### src/rtl/cluster_seq_pkg.sv
// Shared state encoding, router mode constant and width helper for the cluster sequencer.
package cluster_seq_pkg;

  typedef enum logic [2:0] {
    IDLE,
    FILL_I,
    FILL_W,
    LOAD,
    START,
    COMPUTE,
    DRAIN,
    DONE
  } seq_state_e;

  localparam logic [3:0] MODE_DEFAULT = 4'd0;

  // Bits needed to hold values 0..value-1 (returns 0 for value <= 1).
  function automatic int clog2(input int value);
    int result;
    result = 0;
    for (int v = value - 1; v > 0; v = v >> 1) begin
      result = result + 1;
    end
    return result;
  endfunction

endpackage

### src/rtl/psum_drain_fifo.sv
// Two-entry FIFO holding drained psums (data plus last flag); push and pop may share a cycle.
module psum_drain_fifo #(
  parameter int WIDTH = 17
) (
  input  logic             clk,
  input  logic             reset,
  input  logic             push,
  input  logic [WIDTH-1:0] push_data,
  input  logic             pop,
  output logic [WIDTH-1:0] pop_data,
  output logic [1:0]       count,
  output logic             empty
);

  logic [WIDTH-1:0] mem_q [2];
  logic [WIDTH-1:0] mem_d [2];
  logic             wr_ptr_q, wr_ptr_d;
  logic             rd_ptr_q, rd_ptr_d;
  logic [1:0]       count_q, count_d;

  always_comb begin
    mem_d    = mem_q;
    wr_ptr_d = wr_ptr_q ^ push;
    rd_ptr_d = rd_ptr_q ^ pop;
    count_d  = count_q + {1'b0, push} - {1'b0, pop};
    if (push) begin
      mem_d[wr_ptr_q] = push_data;
    end
  end

  always_ff @(posedge clk) begin
    if (!reset) begin
      mem_q    <= '{default: '0};
      wr_ptr_q <= 1'b0;
      rd_ptr_q <= 1'b0;
      count_q  <= 2'd0;
    end else begin
      mem_q    <= mem_d;
      wr_ptr_q <= wr_ptr_d;
      rd_ptr_q <= rd_ptr_d;
      count_q  <= count_d;
    end
  end

  assign pop_data = mem_q[rd_ptr_q];
  assign count    = count_q;
  assign empty    = (count_q == 2'd0);

endmodule

### src/rtl/cluster_seq_ctrl.sv
// Run sequencer around the 1-cluster HMNOC: GLB fill, router load, PE start/compute, psum drain.
// Optional PSUM_RELU_EN clamps negative drained psums to zero at FIFO push.
module cluster_seq_ctrl
  import cluster_seq_pkg::*;
#(
  parameter int         DATA_BITWIDTH = 16,
  parameter int         ADDR_BITWIDTH = 10,
  parameter int         NUM_IACT      = 25,
  parameter int         NUM_WGHT      = 9,
  parameter int         NUM_PSUM      = 9,
  parameter int         IACT_BASE     = 0,
  parameter int         WGHT_BASE     = 0,
  parameter int         PSUM_BASE     = 0,
  parameter logic [3:0] MODE_IACT     = MODE_DEFAULT,
  parameter logic [3:0] MODE_WGHT     = MODE_DEFAULT,
  parameter logic [3:0] MODE_PSUM     = MODE_DEFAULT
) (
  input  logic                     clk,
  input  logic                     reset,
  input  logic                     cfg_start,
  input  logic                     s_valid,
  output logic                     s_ready,
  input  logic [DATA_BITWIDTH-1:0] s_data,
  output logic                     glb_wen_iact,
  output logic [ADDR_BITWIDTH-1:0] glb_waddr_iact,
  output logic [DATA_BITWIDTH-1:0] glb_wdata_iact,
  output logic                     glb_wen_wght,
  output logic [ADDR_BITWIDTH-1:0] glb_waddr_wght,
  output logic [DATA_BITWIDTH-1:0] glb_wdata_wght,
  output logic                     rtr_en_iact,
  output logic                     rtr_en_wght,
  output logic [3:0]               rtr_mode_iact,
  output logic [3:0]               rtr_mode_wght,
  output logic [3:0]               rtr_mode_psum,
  input  logic                     load_done,
  output logic                     pe_start,
  input  logic                     compute_done,
  output logic                     psum_rreq,
  output logic [ADDR_BITWIDTH-1:0] psum_raddr,
  input  logic [DATA_BITWIDTH-1:0] psum_rdata,
  output logic                     m_valid,
  input  logic                     m_ready,
  output logic [DATA_BITWIDTH-1:0] m_data,
  output logic                     m_last,
  output logic                     busy,
  output logic                     done
);

  localparam int CNT_MAX_IW = (NUM_IACT > NUM_WGHT) ? NUM_IACT : NUM_WGHT;
  localparam int CNT_MAX    = (CNT_MAX_IW > NUM_PSUM) ? CNT_MAX_IW : NUM_PSUM;
  localparam int CNT_W      = clog2(CNT_MAX + 1);
  localparam longint ADDR_SPAN = longint'(1) << ADDR_BITWIDTH;

  if (longint'(IACT_BASE) + NUM_IACT - 1 >= ADDR_SPAN) begin : g_bad_iact_range
    $error("iact GLB range exceeds address space");
  end
  if (longint'(WGHT_BASE) + NUM_WGHT - 1 >= ADDR_SPAN) begin : g_bad_wght_range
    $error("weight GLB range exceeds address space");
  end
  if (longint'(PSUM_BASE) + NUM_PSUM - 1 >= ADDR_SPAN) begin : g_bad_psum_range
    $error("psum GLB range exceeds address space");
  end

  seq_state_e       state_q, state_d;
  logic [CNT_W-1:0] fill_cnt_q, fill_cnt_d;
  logic [CNT_W-1:0] rd_cnt_q, rd_cnt_d;
  logic             in_flight_q, in_flight_d;
  logic             in_flight_last_q, in_flight_last_d;

  logic [DATA_BITWIDTH:0]   fifo_out;
  logic [DATA_BITWIDTH-1:0] push_word;
  logic [1:0]               fifo_count;
  logic                     fifo_empty;
  logic                     pop;
  logic [2:0]               slots_used;

  assign m_valid = !fifo_empty;
  assign pop     = m_valid && m_ready;
  assign m_data  = m_valid ? fifo_out[DATA_BITWIDTH-1:0] : '0;
  assign m_last  = m_valid && fifo_out[DATA_BITWIDTH];

  // A pop this cycle frees its slot in time for a read issued now, which keeps the drain at one word per cycle.
  assign slots_used = 3'(fifo_count) + 3'(in_flight_q) - 3'(pop);

`ifdef PSUM_RELU_EN
  assign push_word = psum_rdata[DATA_BITWIDTH-1] ? '0 : psum_rdata;
`else
  assign push_word = psum_rdata;
`endif

  psum_drain_fifo #(
    .WIDTH(DATA_BITWIDTH + 1)
  ) u_drain_fifo (
    .clk      (clk),
    .reset    (reset),
    .push     (in_flight_q),
    .push_data({in_flight_last_q, push_word}),
    .pop      (pop),
    .pop_data (fifo_out),
    .count    (fifo_count),
    .empty    (fifo_empty)
  );

  assign rtr_mode_iact = MODE_IACT;
  assign rtr_mode_wght = MODE_WGHT;
  assign rtr_mode_psum = MODE_PSUM;
  assign busy          = (state_q != IDLE);

  always_comb begin
    state_d          = state_q;
    fill_cnt_d       = fill_cnt_q;
    rd_cnt_d         = rd_cnt_q;
    in_flight_d      = 1'b0;
    in_flight_last_d = 1'b0;
    s_ready          = 1'b0;
    glb_wen_iact     = 1'b0;
    glb_waddr_iact   = '0;
    glb_wdata_iact   = '0;
    glb_wen_wght     = 1'b0;
    glb_waddr_wght   = '0;
    glb_wdata_wght   = '0;
    rtr_en_iact      = 1'b0;
    rtr_en_wght      = 1'b0;
    pe_start         = 1'b0;
    psum_rreq        = 1'b0;
    psum_raddr       = '0;
    done             = 1'b0;

    case (state_q)
      IDLE: begin
        if (cfg_start) begin
          state_d    = FILL_I;
          fill_cnt_d = '0;
        end
      end
      FILL_I: begin
        s_ready = 1'b1;
        if (s_valid) begin
          glb_wen_iact   = 1'b1;
          glb_waddr_iact = ADDR_BITWIDTH'(IACT_BASE) + ADDR_BITWIDTH'(fill_cnt_q);
          glb_wdata_iact = s_data;
          if (fill_cnt_q == CNT_W'(NUM_IACT - 1)) begin
            fill_cnt_d = '0;
            state_d    = FILL_W;
          end else begin
            fill_cnt_d = fill_cnt_q + 1'b1;
          end
        end
      end
      FILL_W: begin
        s_ready = 1'b1;
        if (s_valid) begin
          glb_wen_wght   = 1'b1;
          glb_waddr_wght = ADDR_BITWIDTH'(WGHT_BASE) + ADDR_BITWIDTH'(fill_cnt_q);
          glb_wdata_wght = s_data;
          if (fill_cnt_q == CNT_W'(NUM_WGHT - 1)) begin
            fill_cnt_d = '0;
            state_d    = LOAD;
          end else begin
            fill_cnt_d = fill_cnt_q + 1'b1;
          end
        end
      end
      LOAD: begin
        rtr_en_iact = 1'b1;
        rtr_en_wght = 1'b1;
        if (load_done) begin
          state_d = START;
        end
      end
      START: begin
        pe_start = 1'b1;
        state_d  = COMPUTE;
      end
      COMPUTE: begin
        if (compute_done) begin
          state_d  = DRAIN;
          rd_cnt_d = '0;
        end
      end
      DRAIN: begin
        if ((slots_used < 3'd2) && (rd_cnt_q < CNT_W'(NUM_PSUM))) begin
          psum_rreq        = 1'b1;
          psum_raddr       = ADDR_BITWIDTH'(PSUM_BASE) + ADDR_BITWIDTH'(rd_cnt_q);
          rd_cnt_d         = rd_cnt_q + 1'b1;
          in_flight_d      = 1'b1;
          in_flight_last_d = (rd_cnt_q == CNT_W'(NUM_PSUM - 1));
        end
        if (pop && fifo_out[DATA_BITWIDTH]) begin
          state_d = DONE;
        end
      end
      DONE: begin
        done    = 1'b1;
        state_d = IDLE;
      end
      default: state_d = IDLE;
    endcase
  end

  always_ff @(posedge clk) begin
    if (!reset) begin
      state_q          <= IDLE;
      fill_cnt_q       <= '0;
      rd_cnt_q         <= '0;
      in_flight_q      <= 1'b0;
      in_flight_last_q <= 1'b0;
    end else begin
      state_q          <= state_d;
      fill_cnt_q       <= fill_cnt_d;
      rd_cnt_q         <= rd_cnt_d;
      in_flight_q      <= in_flight_d;
      in_flight_last_q <= in_flight_last_d;
    end
  end

endmodule

### config.mk
export PLATFORM = asap7
export DESIGN_NAME = cluster_seq_ctrl
export DESIGN_NICKNAME = d
export VERILOG_FILES = /design/src/rtl/cluster_seq_pkg.sv /design/src/rtl/psum_drain_fifo.sv /design/src/rtl/cluster_seq_ctrl.sv
export SDC_FILE = /design/constraint.sdc
export NUM_CORES = 1
export LEC_CHECK = 0
export BUFFER_PORTS_ARGS = -buffer_cell BUFx3_ASAP7_75t_R
export CELL_PAD_IN_SITES_DETAIL_PLACEMENT = 1
export CELL_PAD_IN_SITES_GLOBAL_PLACEMENT = 2
export CORE_UTILIZATION = 32
export CORNER = TC
export DETAILED_ROUTE_END_ITERATION = 12
export PLACE_DENSITY_LB_ADDON = 0.15
export SKIP_LAST_GASP = 1
export SYNTH_ARGS = -nofsm -noshare
export SYNTH_HDL_FRONTEND = slang
export SYNTH_SLANG_ARGS = --single-unit
### constraint.sdc
# times in ps, capacitances in fF
create_clock -name clk -period 516 [get_ports clk]
set_clock_uncertainty 10 [all_clocks]
set_input_delay 25.8 -clock clk [delete_from_list [all_inputs] [get_ports clk]]
set_output_delay 25.8 -clock clk [all_outputs]
set_load 2 [all_outputs]
[Yosys cells after proc, flatten, opt, wreduce, memory -nomap -nowiden]
Cells that the tools add are included.
Word-level totals
  flip-flop bits (word level): 53
  input bits: 39
  output and inout port bits: 101
  word-level logic and storage cells: 102
Cells by class
  add/subtract/negate cells: 6
  order comparisons: 5
  eq/ne operators: 19
  multiplexer cells: 42
  bitwise logic cells: 4
  reductions and logical operators: 16
Operator list (number)
  two-way mux 17 bit: 4
  two-way mux 16 bit: 4
  two-way mux 5 bit: 12
  bitwise mux 34 bit: 1
  two-way mux 3 bit: 8
  one-hot mux 3 bit (8 select lines): 1
  != test 2 bit (second input constant): 9
  demux 17 bit (select 1 bit): 1
  one-hot mux 5 bit (3 select lines): 1
  equality test 3 bit (second input constant): 4
  adder 5 x 1 -> 5 bit (second input constant): 2
  equality test 5 x 4 -> 1 bit (second input constant): 2
  one-hot mux 5 bit (2 select lines): 1
  two-way mux 1 bit: 9
  AND reduction 8 bit: 1
  equality test 3 x 2 -> 1 bit (second input constant): 2
  AND reduction 3 bit: 2
  nonzero test 3 bit: 2
  equality test 5 bit (second input constant): 1
  logical AND 1 bit: 5
  < comparator 5 x 4 -> 1 bit (second input constant): 1
  >= comparator 2 bit (second input constant): 2
  NOT 1 -> 2 bit: 2
  AND reduction 4 bit: 1
  other kinds (13): 14

[Depth between registers and ports, before layout]
Gate-level depths: netlist of the first run.
  depth after elaboration: 8
  mapped depth: 8
  depth with buffers taken out: 7

[By module]
A second synthesis of the first run with hierarchy kept.
Unflattened totals
  cells, all modules: 428
  area, all modules: 49.470 µm²
By module, submodules not included
  psum_drain_fifo: instances 1, cells each 193, area each 25.646 µm², seq. area each 11.081 µm²
  cluster_seq_ctrl: instances 1, cells each 235, area each 23.824 µm², seq. area each 4.374 µm²

[Worst setup path before layout of the first run]
Ideal clock, no wire load.
  kind: flip-flop to flip-flop
  start point: register state_q[1]
  end point: register state_q[1]
  data arrival time: 250.7 ps
  path slack: 238.0 ps
  cell stages (with the launch flop): 7
  path buffers: 1
  path through: DFFHQNx1 > BUFx3 > OA211x2 > OA21x2 > OR5x1 > XNOR2x1 > AND2x2
On the way
  cells in the longest elaborated chain, start to end: 3
RTL lines
  start: declaration: line cluster_seq_ctrl.sv:64  | seq_state_e state_q, state_d;
  start signal: assignment: line cluster_seq_ctrl.sv:209  | state_q <= state_d;
  equality test 3 bit (tied with other cells): line cluster_seq_ctrl.sv:129  | case (state_q)
  != test 2 bit (no line)
  AND reduction 8 bit (no line)
Several ways; a longest one is shown, not always the timed one.
A chain may end at the register's enable or synchronous reset.

[Worst setup path after layout of the first run]
  start point: register state_q[0]
  end point: output glb_wdata_iact[8]
On the way
  cells in the longest elaborated chain, start to end: 2
RTL lines
  equality test 3 x 1 -> 1 bit: line cluster_seq_ctrl.sv:129
  two-way mux 16 bit: line cluster_seq_ctrl.sv:129
  end: declaration: line cluster_seq_ctrl.sv:26  | output logic [DATA_BITWIDTH-1:0] glb_wdata_iact,
Every way passes these cells.

==> metrics.md, run 1 <==
| Metric | Value |
|---|---|
| Outcome | completed |
| Postcts setup bufs | 0 |
| Crit path buf inv count | 2 |
| Cells after Synth | 395 |
| CP arrival | 368 ps |
| ANT nets after route | 0 |
| Layout fillers | 969 |
| CP Data Required Time | 480 ps |
| Dominant combinational cell family by area after synthesis | simple AND/OR/NAND/NOR gates |
| DR WL/cell | 1.80 µm |
| Min-delay worst type | in -> reg |
| Die Footprint | 196 µm² |
| Die W | 14.0 µm |
| Gates resized, CTS repair | 0 |
| Top cell type's share of synthesized area | 33.5% |
| Crit path largest cell delay | 100 ps |
| Reg2reg start | state_q[1] |
| Synth cell count leaders | NAND2x1, AND2x2, OA211x2, DFFHQNx1, BUFx2 |
| Simple-Gate Fraction of Synth Area | 30.8% |
| Hold_buf cts | 32 |
| Ys Warns | 1 |
| Gr usage total | 6.81% |
| Synth Area per Inst | 0.117 µm² |
| NumNets Final | 557 |
| Total negative slack | 0 ps |
| Register area share after synthesis | 33.5% |
| Clock latency on the worst-skew pair | 60 ps |
| GP Congestion | 0.564 |
| Critical path origin | state_q[0] |
| Port buffer count | 111 |
| Die Span Y | 14.0 µm |
| Crit-path max FO | 22 |
| Synth unique cells | 32 |
| Async set-reset flop share out of synthesis | 0% |
| LEAKAGE | 65.5 nW |
| Number of synthesized register bits | 53 |
| Cell family with most CP delay | simple AND/OR/NAND/NOR gates |
| Ports | 140 |
| CTS sink cnt | 53 |
| Largest net degree at the start of global routing | 55 |
| Synth-to-Final Area Change | 27.7% |
| R2R Path End | rd_cnt_q[2] |
| Global route overflow | 0 |
| Clock Tree Root | BUFx4 |
| Critical Path Sink | glb_wdata_iact[8] |
| RSZ-0062 raised after global routing | false |
| Flop-to-flop setup slack | 174 ps |
| Clk slew on worst S/H paths | 32 ps |
| PwrDens | 5580 nW/µm² |
| DR vias | 3672 |
| Post-synth top area cell | DFFHQNx1 |
| # diodes | 0 |
| Minimum clock period | 404 ps |
| R2R depth | 6 |
| Peak Freq | 2470 MHz |
| First-pass GRT wire length | 1750 µm |
| CTS buffer count | 5 |
| # rows | 44 |
| DR vias/cell | 6.05 |
| Main flop type after synthesis | DFFHQNx1 |
| Core outline area | 142 µm² |
| Most frequent cell after synthesis | NAND2x1 |
| Crit-path cells | INVx1 -> AND3x1 -> AND2x2 -> BUFx3 |
| Setup violations, final | 0 |
| Area contributors post-synth | DFFHQNx1, OA211x2, NAND2x1 |
| Final Hold Fails | 0 |
| Design Power | 0.329 mW |
| Via count of the first global-routing pass | 3735 |
| Worst setup EP type | primary output |
| Effective utilization at floorplan | 32.5% |
| Post-Syn Area | 46.1 µm² |
| XOR/XNOR share of the synthesized area | 2.47% |
| Critical path type | reg -> out |
| # DRC | 0 |
| Max-Cap Viols | 0 |
| CTS max path bufs | 2 |
| Worst Tran Pin Value | 161 ps |
| Total Wirelength | 1090 µm |
| VDD IR-drop max | 0.00177 V |
| Final period utilization | 78.3% |
| H-tree depth | 2 |
| CTS tree | done |
| Compound-Gate Fraction of Synth Area | 19.2% |
| Slew Limit Fails | 0 |
| DRT Pass-1 Iters | 3 |
| Critical-path top delay cell | DFFHQNx1 |
| Initial DRC Count | 104 |
| Adder-Cell Fraction of Synth Area | 0% |
| HPWL after DPL | 782 µm |
| Max-slew headroom | 49.5% |
| Worst setup SP type | flip-flop |
| Critical path depth | 4 |
| Share of cells above drive strength 1 | 56.1% |
## power breakdown
group / switching, mW / internal (mW)
Sequential: 0.00926 / 0.126
Combinational: 0.0494 / 0.0558
Clock: 0.0418 / 0.0464
## worst min path at each step
stage,from,to,slack [ps],cells after the start
after floorplan,psum_rdata[0],u_drain_fifo.mem_q[0],35,1
after global placement,psum_rdata[11],u_drain_fifo.mem_q[28],51,2
after detailed placement,psum_rdata[8],u_drain_fifo.mem_q[8],51,2
after CTS,psum_rdata[14],u_drain_fifo.mem_q[31],0.1,3
after global routing,psum_rdata[0],u_drain_fifo.mem_q[0],0.03,3
final,psum_rdata[10],u_drain_fifo.mem_q[10],2,3
## sequential cells by signal (all words and copies together) (netlist names)
name                   cells
u_drain_fifo.mem_q        34
fill_cnt_q                 5
rd_cnt_q                   5
state_q                    3
u_drain_fifo.count         2
in_flight_last_q           1
in_flight_q                1
u_drain_fifo.rd_ptr_q      1
u_drain_fifo.wr_ptr_q      1
## worst reg2reg max path, stage delays in order (launching register included)
cell      delay, ps
DFFHQNx1        102
INVx2            41
AND3x2           42
AND3x1           59
NOR2x2           32
AND3x1           23
AO221x1          30
## cell families (layout without fill, tap and decap cells)
| family | Yosys count | after routing |
|---|---|---|
| other cells | 1 | 28 |
| simple gates | 157 | 157 |
| compound gates | 77 | 77 |
| flops | 53 | 53 |
| buf+inv | 100 | 197 |
| xor+xnor | 7 | 7 |
## layout make-up
| cell class | instances | area, µm² | share of cell area [%] |
|---|---|---|---|
| clock inverter | 1 | 0.117 | 0.198 |
| timing repair buffer | 147 | 12.4 | 21.0 |
| tap | 88 | 2.57 | 4.36 |
| inverter | 42 | 1.88 | 3.19 |
| sequential | 53 | 15.5 | 26.2 |
| multi-input combinational | 241 | 24.2 | 41.0 |
| clock buffer | 7 | 1.15 | 1.95 |
| tie | 28 | 1.22 | 2.08 |
## per-layer routing
layer / GRT usage, % / routed length, µm / share of wire [%] / vias up
M7: 0 / 0 / 0 / -
M6: 0 / 0 / 0 / 0
M5: 2.57 / 54 / 4.9 / 0
M4: 4.55 / 138 / 13 / 65
M3: 12.5 / 477 / 44 / 202
M2: 13.9 / 422 / 39 / 1916
M1: - / - / - / 1489
## layout by cell type, fill, tap and decap left out, drive strengths merged, types with 6 or more instances in the layout
cell type  Yosys  final
AND2          57     57
AND3          20     20
BUF           58    154
DFFHQN        53     53
INV           42     43
NAND2         57     57
OA21          10     10
OA211         54     54
OR3            6      6
TIELO          1     28
## metrics by stage
stage                     cells  instance area, µm²  hold slack [ps]  util (%)  setup slack [ps]
after floorplan             422                47.3             35.2         -               238
after global placement      565                55.2             51.2      38.9               175
after detailed placement    565                55.2             51.4      38.9               177
after CTS                   605                58.8            0.121      41.5               105
after global routing        607                58.9           0.0270      41.6              89.6
final                       607                58.9             2.21      41.6               112
Power figures use the tool's default switching activity.
==> inputs of run 2 (changes only) <==
--- a/config.mk
+++ b/config.mk
@@ -8,7 +8,7 @@
 export BUFFER_PORTS_ARGS = -buffer_cell BUFx3_ASAP7_75t_R
 export CELL_PAD_IN_SITES_DETAIL_PLACEMENT = 1
 export CELL_PAD_IN_SITES_GLOBAL_PLACEMENT = 2
-export CORE_UTILIZATION = 32
+export CORE_UTILIZATION = 27
 export CORNER = TC
 export DETAILED_ROUTE_END_ITERATION = 12
 export PLACE_DENSITY_LB_ADDON = 0.15
==> constraint.sdc (replaced) <==
# times in ps, capacitances in fF
create_clock -name clk -period 370 [get_ports clk]
set_clock_uncertainty 10 [all_clocks]
set_input_delay 18.5 -clock clk [delete_from_list [all_inputs] [get_ports clk]]
set_output_delay 18.5 -clock clk [all_outputs]
set_load 2 [all_outputs]
==> run 2 against run 1 <==
Compared with the run above: sequential power up 36%; flip-flop and latch count unchanged; clock-buffer cell count up 1; highest routed layer unchanged.
==> metrics.md, run 2 (same netlist as run 1, synthesis figures left out) <==
| Metric | Value |
|---|---|
| # DRC | 0 (unchanged) |
| CP Data Required Time | 342 ps (-139 ps) |
| Worst setup SP type | flip-flop |
| Final Hold Fails | 0 (unchanged) |
| Crit-path max FO | 22 (unchanged) |
| NumNets Final | 563 (+1.1%) |
| Port buffer count | 111 (unchanged) |
| # diodes | 0 (unchanged) |
| Worst Tran Pin Value | 157 ps (-4.31 ps) |
| Layout fillers | 1062 (+9.6%) |
| Peak Freq | 2870 MHz |
| LEAKAGE | 66.2 nW (+1.1%) |
| Biggest regs | u_drain_fifo.mem_q (34), fill_cnt_q (5), rd_cnt_q (5) |
| Global route overflow | 0 (unchanged) |
| Design Power | 0.443 mW (+35%) |
| CTS tree | done |
| Min-delay worst type | in -> reg |
| Max reg flops | 34 (unchanged) |
| Core outline area | 169 µm² (+19%) |
| Via count of the first global-routing pass | 3720 (-0.40%) |
| Reg with most FFs | u_drain_fifo.mem_q |
| H-tree depth | 2 (unchanged) |
| VDD IR-drop max | 0.00241 V (+36%) |
| Effective utilization at floorplan | 27.4% (-5.2 points) |
| DR WL/cell | 1.78 µm (-1.2%) |
| Share of cells above drive strength 1 | 56.6% (+0.50 points) |
| Max-slew headroom | 50.9% (+1.3 points) |
| CTS buffer count | 5 (unchanged) |
| Outcome | completed |
| Postcts setup bufs | 0 (unchanged) |
| Final hold slack | 4.03 ps (+1.82 ps) |
| CTS sink cnt | 53 (unchanged) |
| Die Span Y | 15.1 µm (+7.6%) |
| Synth-to-Final Area Change | 28.8% |
| DR vias/cell | 5.90 (-2.5%) |
| Die Footprint | 227 µm² (+16%) |
| Total negative slack | 0 ps (unchanged) |
| Critical path type | reg -> out |
| Clock latency on the worst-skew pair | 59 ps (about the same) |
| # rows | 48 (+9.1%) |
| GP Congestion | 0.562 (-0.23%) |
| Min setup slack post-route | 21.7 ps (-90.0 ps) |
| Total Wirelength | 1110 µm (+1.1%) |
| Clk slew on worst S/H paths | 29 ps (-2 ps) |
| Most common cell after layout, fill and taps aside | BUFx3 |
| CTS max path bufs | 2 (unchanged) |
| Setup violations, final | 0 (unchanged) |
| Largest net degree at the start of global routing | 55 (unchanged) |
| Worst slack at placement | 53.3 ps (-123 ps) |
| Most frequent cells in the layout | BUFx3, NAND2x1, AND2x2, OA211x2, DFFHQNx1 |
| DRT Pass-1 Iters | 3 (unchanged) |
| Clock Tree Root | BUFx4 |
| Final period utilization | 94.1% |
| Ports | 140 (unchanged) |
| Slew Limit Fails | 0 (unchanged) |
| Max-Cap Viols | 0 (unchanged) |
| Worst setup EP type | primary output |
| First-pass GRT wire length | 1720 µm (-1.4%) |
| RSZ-0062 raised after global routing | false |
| ANT nets after route | 0 (unchanged) |
| HPWL after DPL | 808 µm (+3.4%) |
| Minimum clock period | 348 ps |
| Initial DRC Count | 66 (-37%) |
| DR vias | 3661 (-0.30%) |
| CP arrival | 320 ps (-49 ps) |
| PwrDens | 7450 nW/µm² (+33%) |
| Gr usage total | 5.80% (-1.0 points) |
| Die W | 15.1 µm (+7.6%) |
-- run 2: what timing repair did --
item,CTS,global route
resized for setup,0,0
hold buffers,33,0
setup endpoints to repair,0,0
hold endpoints to repair,33,0
-- run 2: worst max-delay path, stage by stage (launching register included) --
cell and delay (ps):
DFFHQNx1 89, INVx1 48, AND3x1 34, BUFx3 35, AND2x2 29, BUFx3 19
-- run 2: per-stage QoR --
step	cell area (µm²)	utilization [%]	std cells
floorplan	47.3	-	422
global placement	56.0	33.2	580
detailed placement	56.0	33.2	580
CTS	59.4	35.2	621
global route	59.4	35.2	621
finish	59.4	35.2	621
-- run 2: layout make-up --
cell class	count	area [µm²]	area share (%)
repair buffers	153	12.9	21.7
tie cells	28	1.22	2.06
clock buffers	8	0.991	1.67
multi-input cells	241	24.2	40.7
inverters	42	1.88	3.17
flip-flops and latches	53	15.5	26.0
well taps	96	2.80	4.71
-- run 2: path summary, 6_finish.rpt --
path	start	endpoint	slack, ps	cells past startpoint
setup reg to reg	state_q[0]	state_q[1]	56	6
setup / recovery	state_q[0]	glb_wdata_iact[5]	22	5
hold / removal	m_ready	u_drain_fifo.rd_ptr_q	4	4
hold reg to reg	rd_cnt_q[4]	in_flight_last_q	49	1
-- run 2: power by group --
group / internal (mW) / switching, mW / leakage, nW
combinational: 0.0814 / 0.0749 / 53.3
sequential: 0.176 / 0.00735 / 11.6
clock: 0.0499 / 0.0531 / 1.28
-- run 2: metal layers --
metal	vias to the layer above	wire length, µm	track usage (%)	part of all wire [%]
M6	0	0	0	0
M1	1501	-	-	-
M3	198	478	10.8	43
M2	1901	441	11.7	40
M4	61	137	4.09	12
M7	-	0	0	0
M5	0	48	2.01	4.3
